==> src/rtl/dtc_window_vote.sv <==
`default_nettype none
// ============================================================================
// Module   : dtc_window_vote
// Brief    : Windowed majority vote over 3-bit classifier codes with a
//            registered valid/ready result (winning code, count, tie flag).
// Revision : 1.0
// ============================================================================
module dtc_window_vote #(
    parameter  int WIN_LEN = 16,
    localparam int CNT_W   = $clog2(WIN_LEN + 1)
) (
    input  logic             clk,
    input  logic             rst,
    input  logic             in_valid,
    output logic             in_ready,
    input  logic [2:0]       in_class,
    output logic             out_valid,
    input  logic             out_ready,
    output logic [2:0]       out_class,
    output logic [CNT_W-1:0] out_count,
    output logic             out_tie
);

    typedef enum logic [1:0] {
        ST_ACCUM  = 2'd0,
        ST_REDUCE = 2'd1,
        ST_HOLD   = 2'd2
    } state_t;

    state_t           state_q;
    logic [CNT_W-1:0] cnt_q [8];
    logic [CNT_W-1:0] n_q;
    logic [2:0]       idx_q;
    logic [2:0]       best_cls_q, best_cls_d;
    logic [CNT_W-1:0] best_cnt_q, best_cnt_d;
    logic             tie_q, tie_d;
    logic             in_ready_q;
    logic             out_valid_q;
    logic [2:0]       out_class_q;
    logic [CNT_W-1:0] out_count_q;
    logic             out_tie_q;

    logic [CNT_W-1:0] w_cur_cnt;
    logic             w_accept;
    logic             w_last;

    assign w_cur_cnt = cnt_q[idx_q];
    assign w_accept  = (state_q == ST_ACCUM) && in_valid && in_ready_q;
    assign w_last    = (n_q == CNT_W'(WIN_LEN - 1));

    // Strict greater-than keeps the lowest code on equal counts; empty codes never tie.
    always_comb begin
        best_cls_d = best_cls_q;
        best_cnt_d = best_cnt_q;
        tie_d      = tie_q;
        if (w_cur_cnt > best_cnt_q) begin
            best_cls_d = idx_q;
            best_cnt_d = w_cur_cnt;
            tie_d      = 1'b0;
        end else if ((w_cur_cnt == best_cnt_q) && (best_cnt_q != '0)) begin
            tie_d      = 1'b1;
        end
    end

    always_ff @(posedge clk or posedge rst) begin
        if (rst) begin
            state_q     <= ST_ACCUM;
            for (int i = 0; i < 8; i++) cnt_q[i] <= '0;
            n_q         <= '0;
            idx_q       <= '0;
            best_cls_q  <= '0;
            best_cnt_q  <= '0;
            tie_q       <= 1'b0;
            in_ready_q  <= 1'b0;
            out_valid_q <= 1'b0;
            out_class_q <= '0;
            out_count_q <= '0;
            out_tie_q   <= 1'b0;
        end else begin
            case (state_q)
                ST_ACCUM: begin
                    in_ready_q <= 1'b1;
                    if (w_accept) begin
                        cnt_q[in_class] <= cnt_q[in_class] + CNT_W'(1);
                        n_q             <= n_q + CNT_W'(1);
                        if (w_last) begin
                            state_q    <= ST_REDUCE;
                            in_ready_q <= 1'b0;
                            idx_q      <= '0;
                            best_cls_q <= '0;
                            best_cnt_q <= '0;
                            tie_q      <= 1'b0;
                        end
                    end
                end
                ST_REDUCE: begin
                    best_cls_q <= best_cls_d;
                    best_cnt_q <= best_cnt_d;
                    tie_q      <= tie_d;
                    idx_q      <= idx_q + 3'd1;
                    if (idx_q == 3'd7) begin
                        state_q     <= ST_HOLD;
                        out_valid_q <= 1'b1;
                        out_class_q <= best_cls_d;
                        out_count_q <= best_cnt_d;
                        out_tie_q   <= tie_d;
                    end
                end
                ST_HOLD: begin
                    if (out_ready) begin
                        state_q     <= ST_ACCUM;
                        out_valid_q <= 1'b0;
                        in_ready_q  <= 1'b1;
                        for (int i = 0; i < 8; i++) cnt_q[i] <= '0;
                        n_q         <= '0;
                    end
                end
                default: state_q <= ST_ACCUM;
            endcase
        end
    end

    assign in_ready  = in_ready_q;
    assign out_valid = out_valid_q;
    assign out_class = out_class_q;
    assign out_count = out_count_q;
    assign out_tie   = out_tie_q;

endmodule
`default_nettype wire
==> config.mk <==
export PLATFORM = asap7
export DESIGN_NAME = dtc_window_vote
export DESIGN_NICKNAME = d
export VERILOG_FILES = /design/src/rtl/dtc_window_vote.sv
export SDC_FILE = /design/constraint.sdc
export NUM_CORES = 1
export LEC_CHECK = 0
export BUFFER_PORTS_ARGS = -buffer_cell BUFx2_ASAP7_75t_R
export CORE_UTILIZATION = 60
export CORNER = BC
export CTS_BUF_LIST = BUFx16f_ASAP7_75t_R
export CTS_CLUSTER_DIAMETER = 5
export CTS_CLUSTER_SIZE = 16
export DETAILED_ROUTE_END_ITERATION = 7
export HOLD_SLACK_MARGIN = 10.0
export MAX_ROUTING_LAYER = M5
export PLACE_DENSITY = 0.78
export SLEW_MARGIN = 20
export SYNTH_ARGS = -nofsm -noshare
export SYNTH_HDL_FRONTEND = slang
export SYNTH_SLANG_ARGS = --single-unit
==> constraint.sdc <==
# times in ps, capacitances in fF
create_clock -name clk -period 350 [get_ports clk]
set_input_delay 0 -clock clk [delete_from_list [all_inputs] [get_ports clk]]
set_output_delay 0 -clock clk [all_outputs]
set_load 2 [all_outputs]
==> results.md, run 1 <==
- Clock Sinks: 70
- Final core occ: 69.1%
- Maximum root-to-sink buffer count: 2
- Clock skew: 3.02 ps
- Setup Viol. Count Final: 0
- M2 WL: 468 µm
- Total Power: 1.92 mW
- TritonCTS Buffers: 9
- DRC: 0
- Latest clock arrival within the worst-skew pair: 37 ps
- Total Routed Length: 1.27 mm
- Layout cell share with drive strength beyond 1: 25.0%
- Die area: 147 µm²
- Crit path required time: 371 ps
- Placer Congestion: 0.683
- Largest net degree at the start of global routing: 38
- Most used flip-flop cell after synthesis: DFFASRHQNx1
- Slew @ Worst Pin: around 130 ps
- Synth Cell Area: between 60 and 70 µm²
- HP Class: input pin to asynchronous set/reset pin
- Vias: between 4000 and 5000
- WL M3: 638 µm
- RSZ-0062 raised after global routing: no
- WL M4: 130 µm
- Seq/Total Area, Yosys: 43.1%
- WP buf/inv: 1
- Starting Density: 61.0%
- Synth warnings: 1
- Area contributors post-synth: DFFASRHQNx1, OAI22x1, NAND2x1
- Crit path launch type: flop
- Final Max Tran Viols: 0
- Final setup TNS: 0 ps
- Vias in the first global route: between 3000 and 4000
- Diodes inserted: 0
- Final hold vios: 0
- Post-CTS Resized: 0
- Core Box Area: 101 µm²
- Syn Area/Cell: 0.147 µm²
- Area Overhead vs Synth: 13.3%
- Floorplan row count: 37
- Leading cell type by number of instances after synthesis: DFFASRHQNx1
- GR Overflow Total: 0
- H-tree Lvls: 3
- Num ports: 18
- Overall Global Routing Usage: 14.1%
- Share of the synthesized area in the top cell type: 43.1%
- Post-DR wirelength/cell: 2.19 µm
- WS Path Type: flop to flop
- Tmin final: 324 ps
- CP Max Fanout: 14
- Slowest cell delay on critical path: 70 ps
- Initial detailed-routing violation count: 162
- P_leak: ~33 nW
- Library cells used by synthesis: 37
- First-pass GRT wire length: 2.04 mm
- Antenna-violating nets left: 0
- IR drop worst, VDD: slightly above 10 mV
- Die X: 12.1 µm
- Post-DP HPWL: 938 µm
- Nets: 508
- Vias per inst: ~7.8
- Cells after synthesis: 419
- Period utilisation layout: slightly above 90%
- Synth top cells by count: DFFASRHQNx1, INVx1, OAI22x1
- Top delay family on crit path: simple AND/OR/NAND/NOR gates
- Slew margin rel.: between 50% and 60%
- CP Cell Sequence: BUFx6f -> AND2x2 -> AO21x1 -> OA211x2 -> OR3x1 -> AO221x1 -> OR5x1 -> NAND2x1 -> AO32x1
- Worst setup EP type: flop
- Drt pass-1 iters: 4
- Worst Path Arrival: 345 ps
- Clock slew at reported path FFs: 8 ps
- Flops & latches, synth: 70
- Die Height: 12.1 µm
- CP max stage cell: DFFASRHQNx1
- Synth area leader: DFFASRHQNx1
- FMAX: 3080 MHz
- CTS root buffer: BUFx16f
- CTS tree: built
- Max cap viols: 0
- Status: complete, no violations
- Pwr per Cell Area: 27500 nW/µm²
- Port buffer count: 17
- Fraction of registers with async set/reset: between 90% and 100%
[per-layer routing]
metal	vias up	share of wire (%)	GRT usage, %
M1	1596	-	-
M5	0	2.4	2.81
M3	316	50	20.9
M2	2545	37	27.1
M7	-	0	-
M6	0	0	-
M4	33	10	2.53
[state kept, by name, indices dropped and copies added, names as in the netlist, 2 cells and up]
signal,count
best_cnt_q,5
best_cls_q,3
idx_q,3
out_count,5
state_q,2
out_class,3
cnt_q,40
n_q,5
[worst paths after layout]
kind                                    from       endpoint  slack [ps]  depth (start not counted)
worst min register to register  out_class[1]   out_class[1]          39                          1
max in group asynchronous                rst      cnt_q[12]         256                          5
min in group clk                   out_ready       in_ready          16                          6
worst min-delay path                     rst      cnt_q[35]           8                          4
worst max-delay path                idx_q[1]  best_cnt_q[1]          26                          9
worst max register to register      idx_q[1]  best_cnt_q[1]          26                          9
[power breakdown]
part           switching [mW]  leakage [nW]  internal [mW]
combinational           0.498          22.2          0.416
sequential              0.165          7.76          0.474
clock                   0.128          3.08          0.237
total                   0.791          33.0           1.13
[layout by cell type, fill, tap and decap left out, types with 2 or more instances in the layout]
cell / synthesis / layout
AO32x1: 9 / 9
AND3x1: 8 / 8
AOI21x1: 10 / 10
OAI22x1: 40 / 40
INVx1: 41 / 44
TIEHIx1: 1 / 70
AND4x1: 3 / 3
AO211x2: 2 / 2
BUFx16f: 0 / 9
AO31x2: 2 / 2
OR3x1: 25 / 25
OA21x2: 11 / 11
DFFASRHQNx1: 70 / 70
XNOR2x2: 4 / 4
OA211x2: 21 / 21
AOI22x1: 3 / 3
AND2x2: 16 / 16
OAI21x1: 6 / 6
AO33x2: 2 / 2
OR2x2: 12 / 12
BUFx2: 21 / 25
XOR2x2: 2 / 2
AO21x1: 18 / 18
OR4x1: 11 / 11
NAND2x1: 39 / 39
BUFx3: 2 / 3
NOR2x1: 16 / 16
OA22x2: 9 / 9
AO221x1: 2 / 2
INVx2: 3 / 5
[worst min-delay path, cell delays in order]
cell	delay (ps)
BUFx2	10
BUFx2	12
BUFx2	13
INVx2	36
[cell type report]
cell class	count	area, µm²
clock inverter	6	0.306
tie	70	3.06
sequential	70	26.5
inverter	44	1.98
fill	500	31.1
tap	74	2.16
timing repair buffer	29	2.23
clock buffer	9	2.89
multi-input combinational	277	30.6
[logic make-up (layout without fill, tap and decap cells)]
group           count (synthesis)  in the layout  share of synthesized area [%]
xor+xnor                        6              6                           1.56
flops                          70             70                           43.1
fa+ha+maj                       1              1                          0.213
other cells                     1             70                         0.0711
buf+inv                        71             88                           7.11
compound gates                138            138                           28.7
simple gates                  132            132                           19.2
[metrics by stage]
| stage | hold slack (ps) | instance area, µm² | worst slack (ps) | std cells |
|---|---|---|---|---|
| finish | 7.77 | 69.7 | 25.6 | 579 |
| global route | 13.1 | 69.7 | 16.0 | 579 |
| CTS | 12.9 | 69.7 | 26.1 | 579 |
| detailed placement | 23.4 | 66.0 | 31.0 | 556 |
| global placement | 21.6 | 66.0 | 35.2 | 556 |
| floorplan | 8.05 | 64.5 | 74.8 | 488 |
[timing repair]
| item | 4_1_cts | 5_1_grt |
|---|---|---|
| hold buffers | 8 | 0 |
| setup buffers | 0 | 0 |
| hold endpoints to repair | 42 | 0 |
(Power assumes the default switching activity.)
==> run 2: changes to the inputs <==
PLACE_DENSITY = 0.86   (was 0.78)
==> run 2 against run 1 <==
Maximum frequency increased by 3.1%; hold slack better by 7.6 ps; total power rose by 1.2%; final cell count grew 1.0%; routed wire length rose by 1.5%; clock skew up 0.078 ps; register-to-register slack better by 9.7 ps; sequential power fell by 1%; sequential share of layout area down 0.52 points; global-route usage up 0.15 points; critical path depth decreased by 1.
==> results.md, run 2 (same netlist as run 1, synthesis figures left out) <==
- Area Overhead vs Synth: 14.9%
- Largest Register: cnt_q
- Worst setup EP type: flop
- Post-DP HPWL: 921 µm
- Num ports: 18
- GR Overflow Total: 0
- Nets: slightly above 500
- Register area: 26.5 µm²
- Pre-CTS setup slack: 44.2 ps
- Die Height: 12.1 µm
- WS Path Type: flop to flop
- Tmin final: 315 ps
- Period utilisation layout: 89.9%
- Layout cell share with drive strength beyond 1: 26.6%
- Die area: ~150 µm²
- Post CTS Setup Buffer Count: 0
- Post-DR wirelength/cell: around 2.2 µm
- Final setup TNS: 0 ps
- IR drop worst, VDD: 11.6 mV
- Diodes inserted: 0
- Latest clock arrival within the worst-skew pair: about 38 ps
- Area after DPL: ~66 µm²
- Final hold vios: 0
- Overall Global Routing Usage: 14.3%
- Largest net degree at the start of global routing: 71
- Post-CTS Resized: 0
- Final Max Tran Viols: 0
- Total Power: 1.94 mW
- Vias: 4497
- Starting Density: 61.0%
- Non-Filler Instances: 585
- Core Box Area: 101 µm²
- Top delay family on crit path: simple AND/OR/NAND/NOR gates
- Final WS setup: around 35 ps
- Crit path launch type: flop
- Clock Sinks: 70
- Layout Cell Area excl Fill: 70.7 µm²
- Setup Viol. Count Final: 0
- Most frequent cells in the layout: DFFASRHQNx1, TIEHIx1, INVx1, OAI22x1, NAND2x1
- Vias per inst: 7.69
- Drt pass-1 iters: 4
- Filler instances: 475
- Total Routed Length: 1.29 mm
- Final core occ: 70.1%
- CP max stage cell: DFFASRHQNx1
- P_leak: roughly 34 nW
- Pwr per Cell Area: 27500 nW/µm²
- H-tree Lvls: 3
- FMAX: 3180 MHz
- Slowest cell delay on critical path: 62 ps
- CP Max Fanout: 13
- Slew margin rel.: 64.2%
- Clock slew at reported path FFs: between 8 and 9 ps
- CTS tree: built
- First-pass GRT wire length: 2.06 mm
- Max cap viols: 0
- DRC: 0
- Floorplan row count: 37
- TritonCTS Buffers: 9
- HP Class: input pin to flop
- CTS root buffer: BUFx16f
- Crit path required time: 372 ps
- Placer Congestion: a little under 0.7
- CP Cell Sequence: INVx2 -> AO21x1 -> OA211x2 -> OR3x1 -> AO221x1 -> OR5x1 -> NAND2x1 -> AO32x1
- Post-Place Cells: 557
- Clock skew: 3.10 ps
- Antenna-violating nets left: 0
- Port buffer count: 17
- Maximum root-to-sink buffer count: 2
- Worst Path Arrival: 336 ps
- Initial detailed-routing violation count: about 130
- Min Hold Slack: 15.4 ps
- RSZ-0062 raised after global routing: no
- Die X: 12.1 µm
- Max FFs per register: 40
- Status: complete, no violations
- Vias in the first global route: about 4000
- Footprint of the multi-input gates: slightly above 30 µm²
- WP buf/inv: 1
- Slew @ Worst Pin: approximately 110 ps
[run 2: changes by cell type in the layout (fill, tap and decap cells not counted)]
| cell | before | now |
|---|---|---|
| BUFx3 | 3 | 5 |
| INVx4 | 0 | 3 |
| BUFx6f | 1 | 0 |
| BUFx2 | 25 | 27 |
| INVx1 | 44 | 40 |
| BUFx12f | 0 | 1 |
| BUFx16f | 9 | 10 |
| INVx2 | 5 | 7 |
[run 2: worst paths after layout]
check | start | depth (start not counted) | slack, ps | endpoint
min in group asynchronous | rst | 6 | 20 | cnt_q[21]
max in group asynchronous | rst | 6 | 299 | cnt_q[29]
worst max-delay path | idx_q[1] | 8 | 35 | best_cls_q[1]
worst min-delay path | out_ready | 6 | 15 | in_ready
worst max register to register | idx_q[1] | 8 | 35 | best_cls_q[1]
worst min register to register | out_class[0] | 1 | 39 | out_class[0]
[run 2: cell type report]
| class | instances | area share, % |
|---|---|---|
| Clock buffer | 9 | 4.08 |
| Clock inverter | 7 | 0.722 |
| Inverter | 44 | 2.80 |
| Multi-Input combinational cell | 277 | 43.2 |
| Sequential cell | 70 | 37.5 |
| Tap cell | 74 | 3.05 |
| Tie cell | 70 | 4.33 |
| Timing Repair Buffer | 34 | 4.23 |
[run 2: routing by layer]
metal,up-vias,wire length [µm],global-route usage (%)
M7,-,0,-
M1,1607,-,-
M2,2479,436,25.2
M3,378,682,23.2
M6,0,0,-
M5,0,26,2.61
M4,33,143,2.36
[run 2: where the power goes]
part,internal [mW],switching (mW),total (mW)
registers,0.474,0.157,0.631
clock network,0.242,0.141,0.383
logic,0.421,0.508,0.928
[run 2: tightest hold or removal path: cells and delay by family]
family | cells | cell delay [ps]
simple gates | 2 | 21
buf+inv | 3 | 37
compound gates | 1 | 6
[run 2: repair_timing]
action	in CTS	in global routing
setup endpoints to repair	0	0
endpoints found under the hold margin	9	36
hold buffers	6	4
==> run 3: changes to the inputs <==
ABC_AREA = 1   (was default)
==> run 3 against run 2 <==
Sequential power is 22% lower; die area is 13% higher; area after synthesis is 16% higher; combinational power is 19% higher; clock power hardly changed; setup slack worse by 1.5 ps; register-to-register slack hardly changed; utilization is 2.3 points lower; sequential share of layout area is 4.1 points lower; global-route usage is 0.29 points lower; total power is 1.7% higher; largest power group unchanged; highest routed layer unchanged.
==> results.md, run 3 <==
- Slew @ Worst Pin: 234 ps
- RSZ-0062 raised after global routing: no
- Worst setup EP type: flop
- Area contributors post-synth: DFFASRHQNx1, OAI21x1, NAND2x1
- Largest net degree at the start of global routing: 71
- Die Height: roughly 13 µm
- Final setup TNS: 0 ps
- FF-to-FF setup slack: 34 ps
- Slowest cell delay on critical path: ~60 ps
- Internal Power: 1.04 mW
- P_leak: about 40 nW
- RR Startpoint: idx_q[1]
- Synth Cell Area: 71.2 µm²
- Clock skew: 4.31 ps
- Die X: between 10 and 15 µm
- Seq/Total Area, Yosys: 37.3%
- FMAX: 3160 MHz
- Maximum root-to-sink buffer count: 2
- Most common cell after layout, fill and taps aside: INVx1
- Synth warnings: 1
- First-pass GRT wire length: 2.28 mm
- Share of the synthesized area in the top cell type: a little under two fifths
- Starting Density: 60.7%
- Syn Area/Cell: 0.133 µm²
- GR Overflow Total: 0
- Vias per inst: 6.94
- H-tree Lvls: 3
- Cells after synthesis: 536
- Diodes inserted: 0
- Total Routed Length: 1.35 mm
- Flops & latches, synth: 70
- CP Max Fanout: 15
- Min Hold Slack: 13.1 ps
- Crit path required time: 370 ps
- Nets: ~630
- Latest clock arrival within the worst-skew pair: 38 ps
- Floorplan row count: 40
- Overall Global Routing Usage: about 14%
- Worst Reg-to-Reg Cells: 13
- WP buf/inv: 3
- Area Overhead vs Synth: 11.6%
- WS Path Type: flop to flop
- Flop pwr share: 24.9%
- Most frequent cells in the layout: INVx1, OAI21x1, DFFASRHQNx1, TIEHIx1, NAND2x1
- Worst Setup SP: idx_q[1]
- CP dominant cell by count: AOI21x1
- CP max stage cell: DFFASRHQNx1
- Die area: 166 µm²
- Max FFs per register: 40
- Post-DP HPWL: 1.03 mm
- IR drop worst, VDD: ~12 mV
- CTS tree: built
- Setup Viol. Count Final: 0
- CP Depth: 13
- Sw Ratio: 47.3%
- Drt pass-1 iters: 4
- Port buffer count: 17
- Leading cell type by number of instances after synthesis: INVx1
- Total Power: 1.98 mW
- Initial detailed-routing violation count: 63
- Final Max Tran Viols: 0
- Period utilisation layout: 90.3%
- Post-CTS Resized: 0
- Status: complete, no violations
- Largest Register: cnt_q
- Fraction of registers with async set/reset: 100%
- Crit path launch type: flop
- Final hold vios: 0
- Gate power share: a little under three fifths
- Tmin final: 316 ps
- Worst Path Arrival: 336 ps
- Top delay family on crit path: compound AO/OA/AOI/OAI gates
- CTS root buffer: BUFx16f
- R2r endpoint: out_count[1]
- Core Box Area: 117 µm²
- Slew margin rel.: 27.0%
- Vias: 4891
- Post CTS Setup Buffer Count: 0
- Vias in the first global route: 4547
- Clock slew at reported path FFs: 9 ps
- DRC: 0
- Antenna-violating nets left: 0
- Placer Congestion: between 0.5 and 0.6
- Clock power share: 19.4%
- Clock Sinks: 70
- HP Class: input pin to asynchronous set/reset pin
- Synth area leader: DFFASRHQNx1
- Layout cell share with drive strength beyond 1: 13.3%
- Post-CTS Hold Fix Bufs: 6
- Synth top cells by count: INVx1, OAI21x1, DFFASRHQNx1
- Most used flip-flop cell after synthesis: DFFASRHQNx1
- Max cap viols: 0
- CP endpoint: out_count[1]
- Pwr per Cell Area: 24900 nW/µm²
- CP Cell Sequence: BUFx3 -> AOI21x1 -> NAND2x1 -> INVx1 -> NOR2x1 -> OAI21x1 -> NAND2x2 -> AND2x4 -> AOI21x1 -> INVx8 -> OAI21x1 -> NAND2x1 -> AOI21x1
- Sw power: 0.934 mW
- Filler instances: 558
- Num ports: 18
- TritonCTS Buffers: 9
- Post-DR wirelength/cell: 1.92 µm
- Library cells used by synthesis: 36
## run 3: cell types whose count changed after synthesis, moves of 25 or more
cell,previous run,this run
OAI21x1,6,71
INVx1,41,98
OAI22x1,40,0
NOR2x1,16,49
AO22x1,1,33
OR3x1,25,0
## run 3: stage by stage
stage          cell area [µm²]  instances  util [%]  setup WS (ps)
6_report                  79.4        705      67.7           33.9
3_3_place_gp              75.6        683      64.5           44.0
3_5_place_dp              75.6        683      64.5           39.4
2_1_floorplan             74.2        605         -            107
5_1_grt                   79.4        705      67.7           22.1
4_1_cts                   79.4        705      67.7           37.5
## run 3: routing by layer
layer | wire, µm | vias up | global-route usage (%)
M7 | 0 | - | -
M1 | - | 1839 | -
M6 | 0 | 0 | -
M2 | 486 | 2716 | 24.8
M4 | 114 | 28 | 1.64
M5 | 28 | 0 | 2.81
M3 | 723 | 308 | 23.0
## run 3: cells by family after synthesis
kind of cell	Yosys count	synth area share, %
buffers and inverters	127	10.5
xor gates and xnor gates	5	1.13
AOI/OAI and AO/OA	165	27.6
DFF	70	37.3
other	1	0.0615
and+or+nand+nor	168	23.4
## run 3: area by class of cell
cell class / instances / area, µm² / area share, %
sequential: 70 / 26.5 / 33.4
multi-input combinational: 338 / 37.1 / 46.7
clock inverter: 7 / 0.496 / 0.624
tap: 80 / 2.33 / 2.94
clock buffer: 9 / 2.89 / 3.64
tie: 70 / 3.06 / 3.86
inverter: 101 / 4.65 / 5.86
timing repair buffer: 30 / 2.35 / 2.96
## run 3: worst register-to-register path, stage by stage (launching register included)
cell and delay (ps):
DFFASRHQNx1 60, BUFx3 36, AOI21x1 18, NAND2x1 13
INVx1 10, NOR2x1 12, OAI21x1 20, NAND2x2 11
AND2x4 17, AOI21x1 48, INVx8 17, OAI21x1 15
NAND2x1 11, AOI21x1 11
## run 3: how the worst min path moves through the flow
stage                                to  slack (ps)       from  depth (start not counted)
after floorplan                  n_q[1]           8  out_ready                          2
after global placement       state_q[1]          24  out_ready                          3
after detailed placement     state_q[1]          25  out_ready                          3
after CTS                    state_q[0]          15   in_valid                          5
after global routing      best_cls_q[0]          17        rst                          2
final                      out_class[1]          13        rst                          2
## run 3: power groups by stage
stage	Clock, mW	Sequential [mW]	Combinational [mW]
5_1_grt	0.394	0.498	1.15
3_3_place_gp	0	0.495	1.08
4_1_cts	0.384	0.492	1.10
2_1_floorplan	0	0.475	1.04
3_5_place_dp	0	0.496	1.09
6_report	0.383	0.493	1.10
